The PDK used here is ASAP7 with modified .lib files: the timing, capacitance and power values were changed, while the .lef, .gds and wire RC files are unchanged. All results below are for the modified .lib, and differ from what the original PDK gives.

### src/rtl/operand_regfile_pkg.sv
// Shared processor package: register file defaults and address types.
// Imported by operand_regfile and regfile_scoreboard.
package operand_regfile_pkg;

  localparam int DEF_DATA_W = 16;
  localparam int DEF_ADDR_W = 4;

  typedef logic [DEF_ADDR_W-1:0] reg_addr_t;

  localparam reg_addr_t ZERO_REG = '0;

endpackage

### src/rtl/regfile_scoreboard.sv
// Busy-bit scoreboard for the operand register file.
// Write-back clears, reservation sets; reservation wins on collision.
module regfile_scoreboard
  import operand_regfile_pkg::*;
#(
  parameter int ADDR_W = DEF_ADDR_W
) (
  input  logic              clk_i,
  input  logic              rst_ni,
  input  logic              set_i,
  input  logic [ADDR_W-1:0] set_addr_i,
  input  logic              clr_i,
  input  logic [ADDR_W-1:0] clr_addr_i,
  input  logic [ADDR_W-1:0] rsa_i,
  input  logic [ADDR_W-1:0] rta_i,
  output logic              busy_rs_o,
  output logic              busy_rt_o
);

  localparam int DEPTH = 1 << ADDR_W;
  localparam logic [ADDR_W-1:0] ZA = ADDR_W'(ZERO_REG);

  logic [DEPTH-1:0] busy_q;
  logic [DEPTH-1:0] busy_clr;
  logic [DEPTH-1:0] busy_d;

  // Apply write-back clear first, then the new producer's set.
  always_comb begin
    busy_clr = busy_q;
    if (clr_i && (clr_addr_i != ZA)) begin
      busy_clr[clr_addr_i] = 1'b0;
    end
    busy_d = busy_clr;
    if (set_i && (set_addr_i != ZA)) begin
      busy_d[set_addr_i] = 1'b1;
    end
  end

  // Readers see the post-clear, pre-set view.
  assign busy_rs_o = busy_clr[rsa_i];
  assign busy_rt_o = busy_clr[rta_i];

  // Busy vector register.
  always_ff @(posedge clk_i or negedge rst_ni) begin
    if (!rst_ni) begin
      busy_q <= '0;
    end else begin
      busy_q <= busy_d;
    end
  end

endmodule

### src/rtl/operand_regfile.sv
// Operand register file: two registered read ports, one write-back port.
// Optional write-to-read forwarding under OPERAND_REGFILE_BYPASS_EN.
module operand_regfile
  import operand_regfile_pkg::*;
#(
  parameter int DATA_W = DEF_DATA_W,
  parameter int ADDR_W = DEF_ADDR_W
) (
  input  logic              CLK,
  input  logic              RST_N,
  input  logic              RE,
  input  logic [ADDR_W-1:0] RSA,
  input  logic [ADDR_W-1:0] RTA,
  output logic [DATA_W-1:0] Rs,
  output logic [DATA_W-1:0] Rt,
  output logic              RVALID,
  output logic              BUSY_RS,
  output logic              BUSY_RT,
  input  logic              RSV,
  input  logic [ADDR_W-1:0] RDA,
  input  logic              WE,
  input  logic [ADDR_W-1:0] WA,
  input  logic [DATA_W-1:0] WD
);

  localparam int DEPTH = 1 << ADDR_W;
  localparam logic [ADDR_W-1:0] ZA = ADDR_W'(ZERO_REG);

  logic [DATA_W-1:0] regs_q [DEPTH];
  logic [DATA_W-1:0] rs_q, rs_d;
  logic [DATA_W-1:0] rt_q, rt_d;
  logic              rvalid_q;
  logic              brs_q, brt_q;
  logic              brs_w, brt_w;
  logic              we_ok;

  assign we_ok = WE && (WA != ZA);

  regfile_scoreboard #(
    .ADDR_W (ADDR_W)
  ) u_sb (
    .clk_i      (CLK),
    .rst_ni     (RST_N),
    .set_i      (RSV),
    .set_addr_i (RDA),
    .clr_i      (WE),
    .clr_addr_i (WA),
    .rsa_i      (RSA),
    .rta_i      (RTA),
    .busy_rs_o  (brs_w),
    .busy_rt_o  (brt_w)
  );

  // Read mux; register 0 is hardwired to zero.
  always_comb begin
    rs_d = (RSA == ZA) ? '0 : regs_q[RSA];
    rt_d = (RTA == ZA) ? '0 : regs_q[RTA];
`ifdef OPERAND_REGFILE_BYPASS_EN
    if (we_ok && (WA == RSA)) begin
      rs_d = WD;
    end
    if (we_ok && (WA == RTA)) begin
      rt_d = WD;
    end
`endif
  end

  // Register storage with write-back port.
  always_ff @(posedge CLK or negedge RST_N) begin
    if (!RST_N) begin
      for (int i = 0; i < DEPTH; i++) begin
        regs_q[i] <= '0;
      end
    end else if (we_ok) begin
      regs_q[WA] <= WD;
    end
  end

  // Registered operands and flags; held while RE is low.
  always_ff @(posedge CLK or negedge RST_N) begin
    if (!RST_N) begin
      rs_q     <= '0;
      rt_q     <= '0;
      brs_q    <= 1'b0;
      brt_q    <= 1'b0;
      rvalid_q <= 1'b0;
    end else begin
      rvalid_q <= RE;
      if (RE) begin
        rs_q  <= rs_d;
        rt_q  <= rt_d;
        brs_q <= brs_w;
        brt_q <= brt_w;
      end
    end
  end

  assign Rs      = rs_q;
  assign Rt      = rt_q;
  assign RVALID  = rvalid_q;
  assign BUSY_RS = brs_q;
  assign BUSY_RT = brt_q;

endmodule

### config.mk
export PLATFORM = asap7
export DESIGN_NAME = operand_regfile
export DESIGN_NICKNAME = d
export VERILOG_FILES = /design/src/rtl/operand_regfile_pkg.sv /design/src/rtl/regfile_scoreboard.sv /design/src/rtl/operand_regfile.sv
export SDC_FILE = /design/constraint.sdc
export NUM_CORES = 1
export LEC_CHECK = 0
export ABC_AREA = 1
export BUFFER_PORTS_ARGS = -buffer_cell BUFx2_ASAP7_75t_R
export CORE_MARGIN = 1
export CORE_UTILIZATION = 49
export CORNER = WC
export DETAILED_ROUTE_END_ITERATION = 8
export GPL_ROUTABILITY_DRIVEN = 0
export PLACE_DENSITY = 0.79
export SYNTH_ARGS = -nofsm -noshare
export SYNTH_HDL_FRONTEND = slang
export SYNTH_HIERARCHICAL = 1
export SYNTH_MINIMUM_KEEP_SIZE = 0
export SYNTH_SLANG_ARGS = --single-unit
export WC_NLDM_LIB_FILES = /design/modified/asap7sc7p5t_AO_RVT_SS_nldm_211120.lib /design/modified/asap7sc7p5t_INVBUF_RVT_SS_nldm_220122.lib /design/modified/asap7sc7p5t_OA_RVT_SS_nldm_211120.lib /design/modified/asap7sc7p5t_SIMPLE_RVT_SS_nldm_211120.lib /design/modified/asap7sc7p5t_SEQ_RVT_SS_nldm_220123.lib
### constraint.sdc
# times in ps, capacitances in fF
create_clock -name CLK -period 420 [get_ports CLK]
set_clock_uncertainty 20 [all_clocks]
set_input_delay 84 -clock CLK [delete_from_list [all_inputs] [get_ports CLK]]
set_output_delay 84 -clock CLK [all_outputs]
set_load 0.5 [all_outputs]
### asap7_excerpts/config.mk
# Some lines of asap7/config.mk
# The design's config.mk overrides what is set with ?=.
export DONT_USE_CELLS          = *x1p*_ASAP7* *xp*_ASAP7*
export DONT_USE_CELLS          += SDF* ICG*
export PLACE_DENSITY ?= 0.60
export MIN_ROUTING_LAYER       ?= M2
export MIN_CLK_ROUTING_LAYER   ?= M4
export MAX_ROUTING_LAYER       ?= M7
### asap7_excerpts/tech.lef
# Some lines of asap7/lef/asap7_tech_1x_201209.lef
LAYER M2
  TYPE ROUTING ;
  DIRECTION HORIZONTAL ;
  WIDTH 0.018 ;
  PITCH 0.045 0.036 ;
END M2
LAYER M3
  TYPE ROUTING ;
  DIRECTION VERTICAL ;
  PITCH 0.036 ;
  WIDTH 0.018 ;
END M3
LAYER M4
  TYPE ROUTING ;
  DIRECTION HORIZONTAL ;
  PITCH 0.048 ;
  WIDTH 0.024 ;
END M4
LAYER M5
  TYPE ROUTING ;
  DIRECTION VERTICAL ;
  PITCH 0.048 ;
  WIDTH 0.024 ;
END M5
LAYER M6
  TYPE ROUTING ;
  DIRECTION HORIZONTAL ;
  PITCH 0.064 ;
  WIDTH 0.032 ;
END M6
LAYER M7
  TYPE ROUTING ;
  DIRECTION VERTICAL ;
  PITCH 0.064 ;
  WIDTH 0.032 ;
  TYPE ROUTING ;
  DIRECTION VERTICAL ;
END M7
# Some lines of asap7/lef/asap7sc7p5t_28_R_1x_220121a.lef
SITE asap7sc7p5t
  CLASS CORE ;
  SIZE 0.054 BY 0.270 ;
END asap7sc7p5t
### asap7_excerpts/setRC.tcl
# Some lines of asap7/setRC.tcl
# Resistance in kohm and capacitance in fF, per um of wire. Final timing uses extracted values instead.
set_layer_rc -layer M2 -resistance 4.62311E-02 -capacitance 1.84542E-01
set_layer_rc -layer M3 -resistance 3.63251E-02 -capacitance 1.53955E-01
set_layer_rc -layer M4 -resistance 2.03083E-02 -capacitance 1.89434E-01
set_layer_rc -layer M5 -resistance 1.93005E-02 -capacitance 1.71593E-01
set_layer_rc -layer M6 -resistance 1.18619E-02 -capacitance 1.76146E-01
set_layer_rc -layer M7 -resistance 1.25311E-02 -capacitance 1.47030E-01
set_wire_rc -signal -resistance 3.23151E-02 -capacitance 1.73323E-01
set_wire_rc -clock -resistance 5.13971E-02 -capacitance 1.44549E-01
### asap7_excerpts/modified/cells.lib
/* modified .lib (not the original values) */
/* Excerpt of the modified library that the flow read. Cells: for some kinds of gate, the type with
   the most instances after synthesis of the first run. Some cells of the worst setup path after
   layout of the first run are included. Delay tables are given for some arcs of that path, cut to
   the rows and columns near its slews and loads. The other tables are samples, cut to their first
   index points. All files have the units and conditions of the first. Other cells, attributes and
   tables are omitted. */
/* /design/modified/asap7sc7p5t_AO_RVT_SS_nldm_211120.lib (modified) */
library (asap7sc7p5t_AO_RVT_SS_nldm_211120) {
  delay_model : table_lookup;
  capacitive_load_unit (1,ff);
  leakage_power_unit : "1pW";
  time_unit : "1ps";
  voltage_unit : "1V";
  nom_voltage : 0.63;
  lu_table_template (delay_template_7x7_x1) {
    variable_1 : input_net_transition;
    variable_2 : total_output_net_capacitance;
  }
  cell (AO21x1_ASAP7_75t_R) {
    area : 0.08748;
    leakage_power () {
      value : 2473.13;
    }
    pin (Y) {
      direction : output;
      function : "(A1 * A2) + (B)";
      max_capacitance : 46.08;
      timing () {
        related_pin : "A1";
        timing_sense : positive_unate;
        timing_type : combinational;
        cell_rise (delay_template_7x7_x1) {
          index_1 ("5, 10");
          index_2 ("0.72, 1.44");
          values ( \
            "36.5503, 44.3279", \
            "38.4207, 46.203" \
          );
        }
      }
    }
    pin (A1) {
      direction : input;
      capacitance : 0.401315;
    }
    pin (A2) {
      direction : input;
      capacitance : 0.412037;
    }
    pin (B) {
      direction : input;
      capacitance : 0.41273;
    }
  }
}
/* /design/modified/asap7sc7p5t_INVBUF_RVT_SS_nldm_220122.lib (modified) */
library (asap7sc7p5t_INVBUF_RVT_SS_nldm_211120) {
  lu_table_template (delay_template_7x7_x1) {
    variable_1 : input_net_transition;
    variable_2 : total_output_net_capacitance;
  }
  cell (BUFx2_ASAP7_75t_R) {
    area : 0.0729;
    leakage_power () {
      value : 1621.87;
    }
    pin (Y) {
      direction : output;
      function : "A";
      max_capacitance : 92.16;
    }
    pin (A) {
      direction : input;
      capacitance : 0.53689;
    }
  }
  cell (BUFx3_ASAP7_75t_R) {
    area : 0.08748;
    pin (Y) {
      direction : output;
      function : "A";
      max_capacitance : 92.16;
      timing () {
        related_pin : "A";
        timing_sense : positive_unate;
        timing_type : combinational;
        cell_rise (delay_template_7x7_x1) {
          index_1 ("20, 40");
          index_2 ("1.44, 2.88");
          values ( \
            "31.486, 35.8174", \
            "39.2644, 43.6457" \
          );
        }
      }
    }
    pin (A) {
      direction : input;
      capacitance : 0.622969;
    }
  }
  cell (INVx1_ASAP7_75t_R) {
    area : 0.04374;
    leakage_power () {
      value : 693.015;
    }
    pin (Y) {
      direction : output;
      function : "!A";
      max_capacitance : 46.08;
      timing () {
        related_pin : "A";
        timing_sense : negative_unate;
        timing_type : combinational;
        cell_rise (delay_template_7x7_x1) {
          index_1 ("80, 160, 320");
          index_2 ("0.72, 1.44");
          values ( \
            "26.1953, 35.2815", \
            "34.31, 46.9038", \
            "44.611, 61.9393" \
          );
        }
      }
    }
    pin (A) {
      direction : input;
      capacitance : 0.584554;
    }
  }
}
/* /design/modified/asap7sc7p5t_OA_RVT_SS_nldm_211120.lib (modified) */
library (asap7sc7p5t_OA_RVT_SS_nldm_211120) {
  lu_table_template (delay_template_7x7_x1) {
    variable_1 : input_net_transition;
    variable_2 : total_output_net_capacitance;
  }
  power_lut_template (power_template_7x7_x1) {
    variable_1 : input_transition_time;
    variable_2 : total_output_net_capacitance;
  }
  cell (OAI21x1_ASAP7_75t_R) {
    area : 0.11664;
    leakage_power () {
      value : 2997.46;
    }
    pin (Y) {
      direction : output;
      function : "(!A1 * !A2) + (!B)";
      max_capacitance : 46.08;
      timing () {
        related_pin : "A1";
        timing_sense : negative_unate;
        timing_type : combinational;
        cell_rise (delay_template_7x7_x1) {
          index_1 ("5, 10");
          index_2 ("0.72, 1.44");
          values ( \
            "18.1345, 23.746", \
            "19.8275, 25.4123" \
          );
        }
      }
      internal_power () {
        related_pin : "B";
        when : "(!A1 * A2)";
        rise_power (power_template_7x7_x1) {
          index_1 ("5, 10");
          index_2 ("0.72, 1.44");
          values ( \
            "0.380057, 0.384812", \
            "0.373302, 0.378047" \
          );
        }
      }
    }
    pin (A1) {
      direction : input;
      capacitance : 1.02824;
    }
    pin (A2) {
      direction : input;
      capacitance : 0.874367;
    }
    pin (B) {
      direction : input;
      capacitance : 1.16756;
    }
  }
}
/* /design/modified/asap7sc7p5t_SIMPLE_RVT_SS_nldm_211120.lib (modified) */
library (asap7sc7p5t_SIMPLE_RVT_SS_nldm_211120) {
  lu_table_template (delay_template_7x7_x1) {
    variable_1 : input_net_transition;
    variable_2 : total_output_net_capacitance;
  }
  power_lut_template (power_template_7x7_x1) {
    variable_1 : input_transition_time;
    variable_2 : total_output_net_capacitance;
  }
  cell (NAND2x1_ASAP7_75t_R) {
    area : 0.08748;
    leakage_power () {
      value : 815.92;
    }
    pin (Y) {
      direction : output;
      function : "(!A) + (!B)";
      max_capacitance : 46.08;
      timing () {
        related_pin : "A";
        timing_sense : negative_unate;
        timing_type : combinational;
        cell_rise (delay_template_7x7_x1) {
          index_1 ("5, 10");
          index_2 ("0.72, 1.44, 2.88");
          values ( \
            "13.7375, 18.0935, 26.622", \
            "15.2465, 19.6399, 28.2037" \
          );
        }
      }
      internal_power () {
        related_pin : "B";
        rise_power (power_template_7x7_x1) {
          index_1 ("5, 10");
          index_2 ("0.72, 1.44, 2.88");
          values ( \
            "0.215219, 0.221951, 0.226848", \
            "0.20638, 0.214809, 0.220647" \
          );
        }
      }
    }
    pin (A) {
      direction : input;
      capacitance : 0.869405;
    }
    pin (B) {
      direction : input;
      capacitance : 0.868977;
    }
  }
  cell (NOR2x1_ASAP7_75t_R) {
    area : 0.08748;
    leakage_power () {
      value : 2150.52;
    }
    pin (Y) {
      direction : output;
      function : "(!A * !B)";
      max_capacitance : 46.08;
      timing () {
        related_pin : "A";
        timing_sense : negative_unate;
        timing_type : combinational;
        cell_rise (delay_template_7x7_x1) {
          index_1 ("5, 10, 20");
          index_2 ("0.72, 1.44");
          values ( \
            "21.1959, 28.2641", \
            "23.6767, 30.7973", \
            "27.9713, 35.1451" \
          );
        }
      }
    }
    pin (A) {
      direction : input;
      capacitance : 0.73336;
    }
    pin (B) {
      direction : input;
      capacitance : 0.74541;
    }
  }
  cell (OR3x1_ASAP7_75t_R) {
    area : 0.08748;
    leakage_power () {
      value : 1574.28;
    }
    pin (Y) {
      direction : output;
      function : "(A) + (B) + (C)";
      max_capacitance : 46.08;
      timing () {
        related_pin : "A";
        timing_sense : positive_unate;
        timing_type : combinational;
        cell_rise (delay_template_7x7_x1) {
          index_1 ("5, 10, 20");
          index_2 ("0.72, 1.44");
          values ( \
            "22.9085, 28.712", \
            "24.9852, 30.8173", \
            "29.1269, 34.928" \
          );
        }
      }
    }
    pin (A) {
      direction : input;
      capacitance : 0.395409;
    }
    pin (B) {
      direction : input;
      capacitance : 0.36785;
    }
    pin (C) {
      direction : input;
      capacitance : 0.368225;
    }
  }
  cell (TIEHIx1_ASAP7_75t_R) {
    area : 0.04374;
    leakage_power () {
      value : 1.30908;
    }
    pin (H) {
      direction : output;
      function : "1";
    }
  }
}
/* /design/modified/asap7sc7p5t_SEQ_RVT_SS_nldm_220123.lib (modified) */
library (asap7sc7p5t_SEQ_RVT_SS_nldm_220123) {
  lu_table_template (delay_template_7x7) {
    variable_1 : input_net_transition;
    variable_2 : total_output_net_capacitance;
  }
  power_lut_template (passive_power_template_7x1) {
    variable_1 : input_transition_time;
  }
  cell (DFFASRHQNx1_ASAP7_75t_R) {
    area : 0.37908;
    leakage_power () {
      value : 5686.23;
    }
    pin (QN) {
      direction : output;
      function : "IQN";
      max_capacitance : 46.08;
      timing () {
        related_pin : "CLK";
        timing_sense : non_unate;
        timing_type : rising_edge;
        cell_fall (delay_template_7x7) {
          index_1 ("20, 40");
          index_2 ("1.44, 2.88");
          values ( \
            "141.892, 163.055", \
            "152.18, 173.357" \
          );
        }
      }
    }
    pin (CLK) {
      direction : input;
      capacitance : 0.455681;
      internal_power () {
        when : "(!D * !RESETN * !SETN * !QN)";
        rise_power (passive_power_template_7x1) {
          index_1 ("5, 10");
          values ( \
            "0.371469, 0.368718" \
          );
        }
      }
    }
    pin (D) {
      direction : input;
      capacitance : 0.554202;
    }
    pin (RESETN) {
      direction : input;
      capacitance : 0.739226;
    }
    pin (SETN) {
      direction : input;
      capacitance : 1.07773;
    }
    ff (IQN,IQNN) {
      clear : "!SETN";
      clocked_on : "CLK";
      next_state : "!D";
      preset : "!RESETN";
    }
  }
}
(results with the modified .lib)
## After elaboration in Yosys (flattened, before gate mapping)

Index checks and enable logic that the tools add are counted.
W data, S select, Z words.

| word-level totals | value |
|---|---|
| flip-flop bits (word level) | 307 |
| output and inout bits | 35 |

| cells by class | value |
|---|---|
| multiplexer cells | 21 |
| bitwise operators | 6 |
| reductions and logical operators | 9 |
| magnitude comparators | 10 |

Operators by type and width:

| kind | count |
|---|---|
| $bwmux W256 | 1 |
| $mux W16 | 9 |
| $bmux W16 S4 | 2 |
| $demux W16 S4 | 1 |
| $lt A4 B5 Y1 const B | 4 |
| $and A16 B16 Y16 | 1 |
| $not A16 Y16 | 1 |
| $or A16 B16 Y16 | 1 |
| $ge A5 B5 Y1 const B | 3 |
| $not A4 Y5 | 3 |
| $bmux W1 S4 | 2 |
| $demux W1 S4 | 2 |
| $ge A4 B1 Y1 const B | 2 |
| $logic_not A4 Y1 | 2 |
| $reduce_bool A4 Y1 | 2 |
| $logic_and A1 B1 Y1 | 5 |
| $lt A5 B1 Y1 const B | 1 |
| $mux W1 | 4 |

## Depth between registers and ports, before layout

Gate-level depths: netlist of the first run.

| logic depth | value |
|---|---|
| depth in word-level cells | 9 |
| mapped depth | 12 |

## Cells and area by module

The synthesis of the first run kept the hierarchy.

By module, submodules not included:

| module | sequential area each (um^2) | area an instance (um^2) | times used | cells an instance |
|---|---|---|---|---|
| operand_regfile | 104.247 | 313.003 | 1 | 2513 |
| regfile_scoreboard | 5.686 | 21.097 | 1 | 176 |

## Worst setup path after synthesis of the first run

Ideal clock, no wire load.

| path | value |
|---|---|
| path kind | input -> register |
| start point | in WE |
| end point | reg brs_q, in the netlist BUSY_RS |
| data required time | 349.5 ps |
| arrival time | 369.6 ps |
| slack | -20.1 ps |
| stages on the path | 10 |
| setup time | 50.5 ps |
| path through | BUFx6f -> NAND3x1 -> OAI21x1 -> NAND2x1 -> OAI21x1 -> OAI21x1 -> NAND3x1 -> NAND2x2 -> AO21x1 -> BUFx2 |

| on the way | value |
|---|---|
| word-level cells in the longest chain between the ends | 4 |

RTL lines:

| what | line | source |
|---|---|---|
| start, declared | operand_regfile.sv:21 | `input logic WE,` |
| $logic_and A1 B1 Y1 | regfile_scoreboard.sv:30 | `if (clr_i && (clr_addr_i != ZA)) begin` |
| $mux W16 | regfile_scoreboard.sv:30 |  |
| $bmux W1 S4 | regfile_scoreboard.sv:40 | `assign busy_rs_o = busy_clr[rsa_i];` |
| $mux W1 (implied by the code) | regfile_scoreboard.sv:40 |  |
| named net brs_w | operand_regfile.sv:34 | `logic brs_w, brt_w;` |
| end signal, assigned | operand_regfile.sv:92 | `brs_q <= brs_w;` |
| end, declared | operand_regfile.sv:33 | `logic brs_q, brt_q;` |

The timed path passes the listed nets, and every way through them passes these cells. The select of a mux whose other input is x is not followed.
A chain may end at the register's enable or synchronous reset.

## Final worst setup path of the first run

| path | value |
|---|---|
| start point | reg brt_q, in the netlist BUSY_RT |
| end point | out BUSY_RT |

RTL lines:

| what | line | source |
|---|---|---|
| start, declared | operand_regfile.sv:33 |  |
| start signal, assigned | operand_regfile.sv:93 | `brt_q <= brt_w;` |
| end, declared | operand_regfile.sv:18 | `output logic BUSY_RT,` |

No word-level cell between the ends.

## Use of the excerpt's cells after synthesis of the first run

Cells by type:

| cell type | count | total area (um^2) |
|---|---|---|
| NAND2x1 | 1184 | 103.576 |
| INVx1 | 392 | 17.146 |
| OAI21x1 | 306 | 35.692 |
| DFFASRHQNx1 | 290 | 109.933 |
| BUFx2 | 64 | 4.666 |
| BUFx3 | 52 | 4.549 |
| OR3x1 | 22 | 1.925 |
| AO21x1 | 5 | 0.437 |
| NOR2x1 | 3 | 0.262 |
| TIEHIx1 | 2 | 0.087 |
| other types (15) | 369 | 55.827 |
| all cells | 2689 | 334.101 |

## Worst setup path after layout of the first run, arc by arc

With extracted wires. A load is pins plus wire; the timer also models wire resistance, so a delay can differ from the table's value at that load.

| start of the path | value |
|---|---|
| path kind | register -> output |
| launch clock arrival | 150.5 ps |

Arcs:

| cell type | timing arc | edges | input wire delay (ps) | input transition (ps) | load capacitance (fF) | cell delay (ps) |
|---|---|---|---|---|---|---|
| DFFASRHQNx1 | CLK to QN | rise to fall | 0.0 | 27.7 | 2.76 | 165.0 |
| INVx1 | A to Y | fall to rise | 0.8 | 88.4 | 0.70 | 26.7 |
| BUFx3 | A to Y | rise to rise | 0.1 | 32.3 | 0.83 | 34.4 |

| at the end point | value |
|---|---|
| arrival time | 377.5 ps |
| data required time | 316.0 ps |
| slack | -61.5 ps |

(results with the modified .lib)
==> impl_metrics.py, run 1 <==
metrics = {
    "yosys": {
        "syn_avg_cell_area_um2": 0.124,
        "mappedNetlistArea_um2": 334,
        "ys_warn_count": 33,
        "seq_area_frac_synth_pct": 32.9,
        "syn_inst": 2689,
        "synth_seq_cells": 290,
        "synth_cell_types": 25,
    },
    "die": {
        "ios": 72,
        "dieWidth_um": 28.1,
        "dieArea_um2": 790,
        "die_y_um": 28.1,
        "core_um2": 676,
        "start_util_pct": 49.4,
        "row_count": 96,
    },
    "global_route": {
        "grtUsageTotal_pct": 11.4,
        "grt_max_degree": 52,
        "grt_pass1_wl_mm": 11.4,
        "first_global_vias": 20700,
        "globalRouteOverflowTotal": 0,
    },
    "setup_path": {
        "reg2reg_depth": 9,
        "required_ps": 316,
        "cp-start-kind": "register",
        "crit_type": "register to output pin",
        "reg2reg_slack_ps": -12,
        "end_kind": "output pin",
        "cp_data_arrival_time_ps": 378,
        "path_max_fanout": 2,
    },
    "pwr": {
        "intPower_mw": 2.07,
        "peakVddDrop_mv": 4.77,
        "power_mw": 2.92,
        "p_seq_share_pct": 44.4,
        "clock_power_share_pct": 21.5,
        "switching_power_mw": 0.846,
        "power.leakage_nw": 3540,
        "power_density_nw_per_um2": 7690,
        "pwr-share-comb_pct": 34.1,
        "switching_share_pct": 29.0,
    },
    "finish": {
        "drive_above_1_share_pct": 14.6,
        "final_core_util_pct": 56.2,
        "area_growth_pct": 13.6,
        "fillCellCount": 3489,
        "finalNonFillerCells": 3423,
        "nets": 3207,
        "fin_area_um2": 380,
        "antennaDiodeCount": 0,
    },
    "run": {
        "cap_violations": 0,
    },
    "place": {
        "place_hpwl_mm": 5.14,
        "dp.cells": 3285,
        "dp_slack_ps": -69.8,
        "dpl-instance-area_um2": 363,
        "io_buffer_count": 71,
    },
    "timing": {
        "final_max_slew_viol_count": 0,
        "hold_violations": 0,
        "layout_min_cycle_time_ps": 482,
        "hold_ws_ps": 2.51,
        "layout_setup_ws_ps": -61.5,
        "maxSlewHeadroom_pct": 16.2,
        "fmax_mhz": 2080,
        "layout_worst_path_cycle_share_pct": 115,
        "worst_slew_pin_slew_ps": 268,
        "setup_viol": 43,
        "grt_setup_unrepaired": "yes",
        "fin_tns_setup_ps": -1253,
    },
    "routing": {
        "viasPerCell": 6.82,
        "via_count": 23300,
        "dr.first_iter.drc_count": 404,
        "drc": 0,
        "antenna_left": 0,
        "drtPass1Iterations": 6,
        "wl_per_cell_um": 2.19,
        "drt-total-wl_mm": 7.50,
    },
    "clocking": {
        "clkTransAtPathRegs_ps": 31,
        "cts_tree": "built",
        "root_buffer": "BUFx8",
        "htreeDepth": 1,
        "clk_latency_ps": 153,
        "ctsLongestPathBuffers": 3,
        "cts_made_buffers": 18,
        "cts.sinks": 290,
    },
    "outcome": {
        "violations": "negative setup slack",
        "status": "finished with violations",
    },
    "hold_path": {
        "holdPathStages": 4,
        "hold_path_class": "input port to register",
    },
}
## area by class of cell
cell class / count / area (µm²) / share of cell area, %
clock buffers: 31 / 8.03 / 2.12
clock inverters: 1 / 0.0729 / 0.0192
inverters: 408 / 18.8 / 4.95
multi-input cells: 1803 / 187 / 49.3
flip-flops and latches: 290 / 110 / 29.0
well taps: 241 / 7.03 / 1.85
tie cells: 290 / 12.7 / 3.34
repair buffers: 359 / 36.1 / 9.51
## critical path, cell delays in order, from the launching register on
cell and delay (ps):
DFFASRHQNx1 165, INVx1 27, BUFx3 34
## state kept, by name (all words and copies together), names as in the netlist
name,flops
BUSY_RT,1
regs_q,240
u_sb/busy_q,15
Rs,16
BUSY_RS,1
RVALID,1
Rt,16
## worst paths after layout
path / end / from
setup / recovery: BUSY_RT / BUSY_RT
hold / removal: regs_q[161] / WD[1]
setup reg to reg: Rt[14] / regs_q[142]
hold reg to reg: regs_q[175] / regs_q[175]
max in group asynchronous: RVALID / RST_N
min in group asynchronous: regs_q[237] / RST_N
## cells in the mapped netlist, drive strengths merged
cell type,count,area [µm²]
BUF,186,19.4
OAI21,306,35.7
AO21,5,0.437
DFFASRHQN,290,110
TIEHI,2,0.0875
OR3,23,2.03
NOR2,5,0.554
NAND3,247,39.6
OR2,5,0.525
AOI21,4,0.467
INV,408,18.3
NAND2,1208,107
## cell usage in the layout, fill, tap and decap left out
cell type and count:
AO21x1 5, AOI21x1 4, BUFx10 18, BUFx12f 3, BUFx16f 16, BUFx2 191, BUFx24 7, BUFx3 87
BUFx5 10, BUFx6f 47, BUFx8 11, DFFASRHQNx1 290, INVx1 371, INVx2 23, INVx3 7, INVx4 4
INVx5 1, INVx6 3, NAND2x1 1182, NAND2x2 26, NAND3x1 243, NAND3x2 4, NOR2x1 3, NOR2x2 2
OAI21x1 306, OR2x2 4, OR2x6 1, OR3x1 22, OR3x2 1, TIEHIx1 290
## cells by family after synthesis
group,after synthesis,share of synthesized area (%)
AOI/OAI and AO/OA,315,11.0
and+or+nand+nor,1488,44.8
other,2,0.0262
buffers and inverters,594,11.3
DFF,290,32.9
## power by group through the flow
| stage | logic, mW | registers (mW) | clock network (mW) |
|---|---|---|---|
| 2_1_floorplan | 0.802 | 1.31 | 0 |
| 3_3_place_gp | 0.927 | 1.32 | 0 |
| 3_5_place_dp | 0.937 | 1.32 | 0 |
| 4_1_cts | 0.969 | 1.30 | 0.630 |
| 5_1_grt | 1.04 | 1.30 | 0.648 |
| 6_report | 0.995 | 1.30 | 0.627 |
## layer usage
layer / up-vias / track usage [%] / share of wire (%) / routed length [µm]
M1: 8734 / - / - / -
M2: 12900 / 28.2 / 34 / 2530
M3: 1603 / 23.9 / 51 / 3800
M4: 88 / 1.75 / 14 / 1060
M5: 0 / 1.29 / 1.6 / 118
M6: 0 / 0 / 0 / 0
M7: - / 0 / 0 / 0
## timing repair
| action | CTS | global route |
|---|---|---|
| hold buffers | 24 | 0 |
| endpoints found under the setup margin | 46 | 67 |
| setup buffers | 39 | 43 |
| pin swaps | 21 | 52 |
| hold endpoints to repair | 144 | 0 |
(Power assumes the default switching activity.)
==> run 2, diff against run 1 <==
==> constraint.sdc (replaced) <==
# times in ps, capacitances in fF
create_clock -name CLK -period 420 [get_ports CLK]
set_clock_uncertainty 20 [all_clocks]
set_input_delay 63 -clock CLK [delete_from_list [all_inputs] [get_ports CLK]]
set_output_delay 63 -clock CLK [all_outputs]
set_load 0.5 [all_outputs]
(results with the modified .lib)
==> impl_metrics.py, run 2 (synthesized netlist as in run 1, its figures left out) <==
metrics = {
    "outcome": {
        "status": "finished with violations",
        "violations": "negative setup slack",
    },
    "timing": {
        "hold_ws_ps": 11.6,
        "fmax_mhz": 2190,
        "final_max_slew_viol_count": 0,
        "layout_setup_ws_ps": -36.5,
        "layout_worst_path_cycle_share_pct": 109,
        "layout_min_cycle_time_ps": 456,
        "worst_slew_pin_slew_ps": 238,
        "fin_tns_setup_ps": -527,
        "grt_setup_unrepaired": "yes",
        "setup_viol": 38,
        "hold_violations": 0,
        "maxSlewHeadroom_pct": 25.8,
    },
    "setup_path": {
        "end_kind": "output pin",
        "required_ps": 337,
        "path_max_fanout": 2,
        "crit_type": "register to output pin",
        "cp-start-kind": "register",
        "cp_data_arrival_time_ps": 374,
    },
    "routing": {
        "wl_m3_mm": 3.89,
        "m2Wirelength_mm": 2.58,
        "wl_per_cell_um": 2.21,
        "dr.first_iter.drc_count": 446,
        "drc": 0,
        "m4_length_mm": 1.02,
        "via_count": 23400,
        "antenna_left": 0,
        "viasPerCell": 6.82,
        "drtPass1Iterations": 6,
        "drt-total-wl_mm": 7.59,
    },
    "clocking": {
        "ctsLongestPathBuffers": 3,
        "clk_latency_ps": 153,
        "cts_made_buffers": 19,
        "cts_tree": "built",
        "clkTransAtPathRegs_ps": 28,
        "root_buffer": "BUFx8",
        "cts.sinks": 290,
        "htreeDepth": 1,
    },
    "finish": {
        "regMostFlops": "regs_q",
        "drive_above_1_share_pct": 14.4,
        "nets": 3214,
        "area_growth_pct": 13.6,
        "fin_area_um2": 379,
        "final_common_cell": "NAND2x1",
        "antennaDiodeCount": 0,
        "mostFrequentLayoutCells": "NAND2x1, INVx1, OAI21x1, DFFASRHQNx1, TIEHIx1",
        "largest_register_ffs": 240,
        "final_core_util_pct": 56.1,
        "finalNonFillerCells": 3430,
    },
    "place": {
        "dpl-instance-area_um2": 362,
        "place_hpwl_mm": 5.09,
        "io_buffer_count": 71,
        "dp.cells": 3275,
        "dp_slack_ps": -46.2,
    },
    "pwr": {
        "power.leakage_nw": 3540,
        "power_density_nw_per_um2": 7610,
        "peakVddDrop_mv": 5.00,
        "power_mw": 2.89,
    },
    "global_route": {
        "first_global_vias": 21000,
        "grt_max_degree": 76,
        "globalRouteOverflowTotal": 0,
        "grtUsageTotal_pct": 11.4,
        "grt_pass1_wl_mm": 11.5,
    },
    "hold_path": {
        "hold_path_class": "input port to asynchronous set/reset pin",
    },
    "die": {
        "die_y_um": 28.1,
        "dieArea_um2": 790,
        "dieWidth_um": 28.1,
        "start_util_pct": 49.4,
        "core_um2": 676,
        "ios": 72,
        "row_count": 96,
    },
    "run": {
        "cap_violations": 0,
    },
}
[run 2: critical path: stages, from the launching register on]
cell and delay, ps:
DFFASRHQNx1 160, INVx1 28, BUFx3 35
[run 2: power breakdown]
part | switching (mW) | total, mW | leakage (nW) | internal, mW
logic | 0.518 | 0.994 | 2480 | 0.474
clock network | 0.245 | 0.597 | 138 | 0.352
registers | 0.0859 | 1.30 | 915 | 1.21
[run 2: worst paths after layout]
kind                       depth (start not counted)        endpoint            start  slack [ps]
setup / recovery                                   2         BUSY_RT          BUSY_RT         -36
hold / removal                                     5         BUSY_RT            RST_N          12
setup reg to reg                                   8         BUSY_RS  u_sb/busy_q[12]         -11
hold reg to reg                                    3      regs_q[44]       regs_q[44]         123
max in group asynchronous                          5           Rs[7]            RST_N         254
min in group CLK                                   5  u_sb/busy_q[5]            WA[2]          12
[run 2: what timing repair did]
action | CTS | global route
pin swaps | 9 | 32
hold buffers | 52 | 0
setup buffers | 36 | 34
endpoints found under the hold margin | 391 | 0
setup endpoints to repair | 39 | 61
[run 2: final cells by class]
class                   count  area [µm²]
fillers                  3510         297
multi-input cells        1803         186
flip-flops and latches    290         110
repair buffers            365        36.9
inverters                 408        18.6
tie cells                 290        12.7
clock buffers              28        7.20
well taps                 241        7.03
clock inverters             5       0.612
[run 2: per-layer routing]
layer / track usage [%] / vias up / part of all wire, %
M1: - / 8752 / -
M2: 28.0 / 13000 / 34
M3: 24.3 / 1545 / 51
M4: 2.02 / 85 / 13
M5: 1.09 / 0 / 1.3
M6: 0 / 0 / 0
M7: 0 / - / 0
==> run 3, diff against run 2 <==
- MAX_ROUTING_LAYER: default -> M5
(results with the modified .lib)
==> impl_metrics.py, run 3 (synthesized netlist as in run 1, its figures left out) <==
metrics = {
    "setup_path": {
        "crit_chain": "INVx1 -> BUFx3",
        "path_max_fanout": 2,
        "worst_r2r_endpoint": "BUSY_RS",
        "cp_data_arrival_time_ps": 377,
        "required_ps": 337,
        "cp-start-kind": "register",
        "cp_top_family": "flip-flops",
        "reg2reg_slack_ps": -10,
        "critical_path.max_stage_delay_ps": 162,
        "reg2reg_depth": 8,
        "cp_slowest_cell": "DFFASRHQNx1",
        "crit_type": "register to output pin",
        "timing.rr.start": "u_sb/busy_q[2]",
        "end_kind": "output pin",
        "critPathBufInv": 2,
    },
    "finish": {
        "regMostFlops": "regs_q",
        "nets": 3224,
        "area_growth_pct": 13.5,
        "largest_register_ffs": 240,
        "fin_area_um2": 379,
        "fillCellCount": 3542,
        "drive_above_1_share_pct": 14.7,
        "final_common_cell": "NAND2x1",
        "mostFrequentLayoutCells": "NAND2x1, INVx1, OAI21x1, DFFASRHQNx1, TIEHIx1",
        "antennaDiodeCount": 0,
    },
    "clocking": {
        "clk_latency_ps": 153,
        "cts_made_buffers": 19,
        "htreeDepth": 1,
        "cts_tree": "built",
        "ctsLongestPathBuffers": 3,
        "cts.sinks": 290,
        "root_buffer": "BUFx8",
        "clkTransAtPathRegs_ps": 27,
    },
    "timing": {
        "grt_setup_unrepaired": "yes",
        "layout_setup_ws_ps": -39.8,
        "hold_ws_ps": 7.08,
        "fmax_mhz": 2170,
        "setup_viol": 37,
        "final_max_slew_viol_count": 0,
        "layout_min_cycle_time_ps": 460,
        "hold_violations": 0,
        "worst_slew_pin_slew_ps": 187,
        "maxSlewHeadroom_pct": 41.4,
        "layout_worst_path_cycle_share_pct": 109,
    },
    "routing": {
        "antenna_left": 0,
        "drc": 0,
        "wl_per_cell_um": 2.20,
        "dr.first_iter.drc_count": 411,
        "drt-total-wl_mm": 7.58,
        "viasPerCell": 6.82,
        "via_count": 23500,
        "drtPass1Iterations": 4,
    },
    "pwr": {
        "power.leakage_nw": 3520,
        "power_density_nw_per_um2": 7620,
        "peakVddDrop_mv": 4.85,
    },
    "outcome": {
        "violations": "negative setup slack",
        "status": "finished with violations",
    },
    "global_route": {
        "grtUsageTotal_pct": 14.9,
        "grt_pass1_wl_mm": 11.6,
        "globalRouteOverflowTotal": 0,
        "first_global_vias": 21200,
        "grt_max_degree": 56,
    },
    "place": {
        "dpl-instance-area_um2": 362,
        "place_hpwl_mm": 5.18,
        "io_buffer_count": 71,
        "dp_slack_ps": -48.1,
    },
    "die": {
        "start_util_pct": 49.4,
        "ios": 72,
        "dieArea_um2": 790,
        "dieWidth_um": 28.1,
        "core_um2": 676,
        "row_count": 96,
        "die_y_um": 28.1,
    },
    "run": {
        "cap_violations": 0,
    },
    "hold_path": {
        "hold_path_class": "input port to asynchronous set/reset pin",
    },
}
run 3: where the power goes:
| part | leakage (nW) | internal (mW) | switching (mW) |
|---|---|---|---|
| Sequential | 915 | 1.21 | 0.0875 |
| Combinational | 2470 | 0.470 | 0.517 |
| Clock | 139 | 0.354 | 0.246 |
run 3: layout make-up:
class | instances | area [µm²] | area share, %
tie cells | 290 | 12.7 | 3.35
flip-flops and latches | 290 | 110 | 29.0
inverters | 408 | 18.6 | 4.91
clock buffers | 29 | 7.29 | 1.92
well taps | 241 | 7.03 | 1.85
multi-input cells | 1803 | 186 | 49.2
repair buffers | 375 | 36.6 | 9.66
clock inverters | 4 | 0.569 | 0.150
run 3: worst max-delay path by stage:
stage / start / end / cells after the start
after floorplan: u_sb/busy_q[15] / BUSY_RS / 9
after global placement: WA[3] / regs_q[56] / 6
after detailed placement: WA[3] / regs_q[60] / 6
after CTS: BUSY_RT / BUSY_RT / 2
after global routing: BUSY_RT / BUSY_RT / 2
final: BUSY_RT / BUSY_RT / 2
run 3: worst min-delay path, stage by stage:
cell	delay (ps)
BUFx2	22
BUFx2	27
BUFx2	28
BUFx8	40
BUFx8	65
run 3: repair_timing:
item                                    4_1_cts  5_1_grt
pin swaps                                     6       27
hold buffers                                 49        0
hold endpoints to repair                    514        0
setup buffers                                32       40
endpoints found under the setup margin       39       61
run 3: stage by stage:
step                TNS (ps)  cells  power, mW  utilization (%)
global route           -1230   3440       2.96             56.1
detailed placement     -8907   3286       2.25             53.5
CTS                     -804   3400       2.87             55.6
finish                  -548   3440       2.89             56.1
global placement       -8245   3286       2.24             53.5
floorplan              -17.5   2977       2.11                -
run 3: layer usage:
layer  part of all wire [%]  wire length (µm)  track usage, %  up-vias
M7                        0                 0               -        -
M6                        0                 0               -        0
M5                      1.5               110            1.16        0
M4                       12               947            1.71       83
M3                       51              3900            24.7     1556
M2                       35              2630            27.9    13100
M1                        -                 -               -     8772
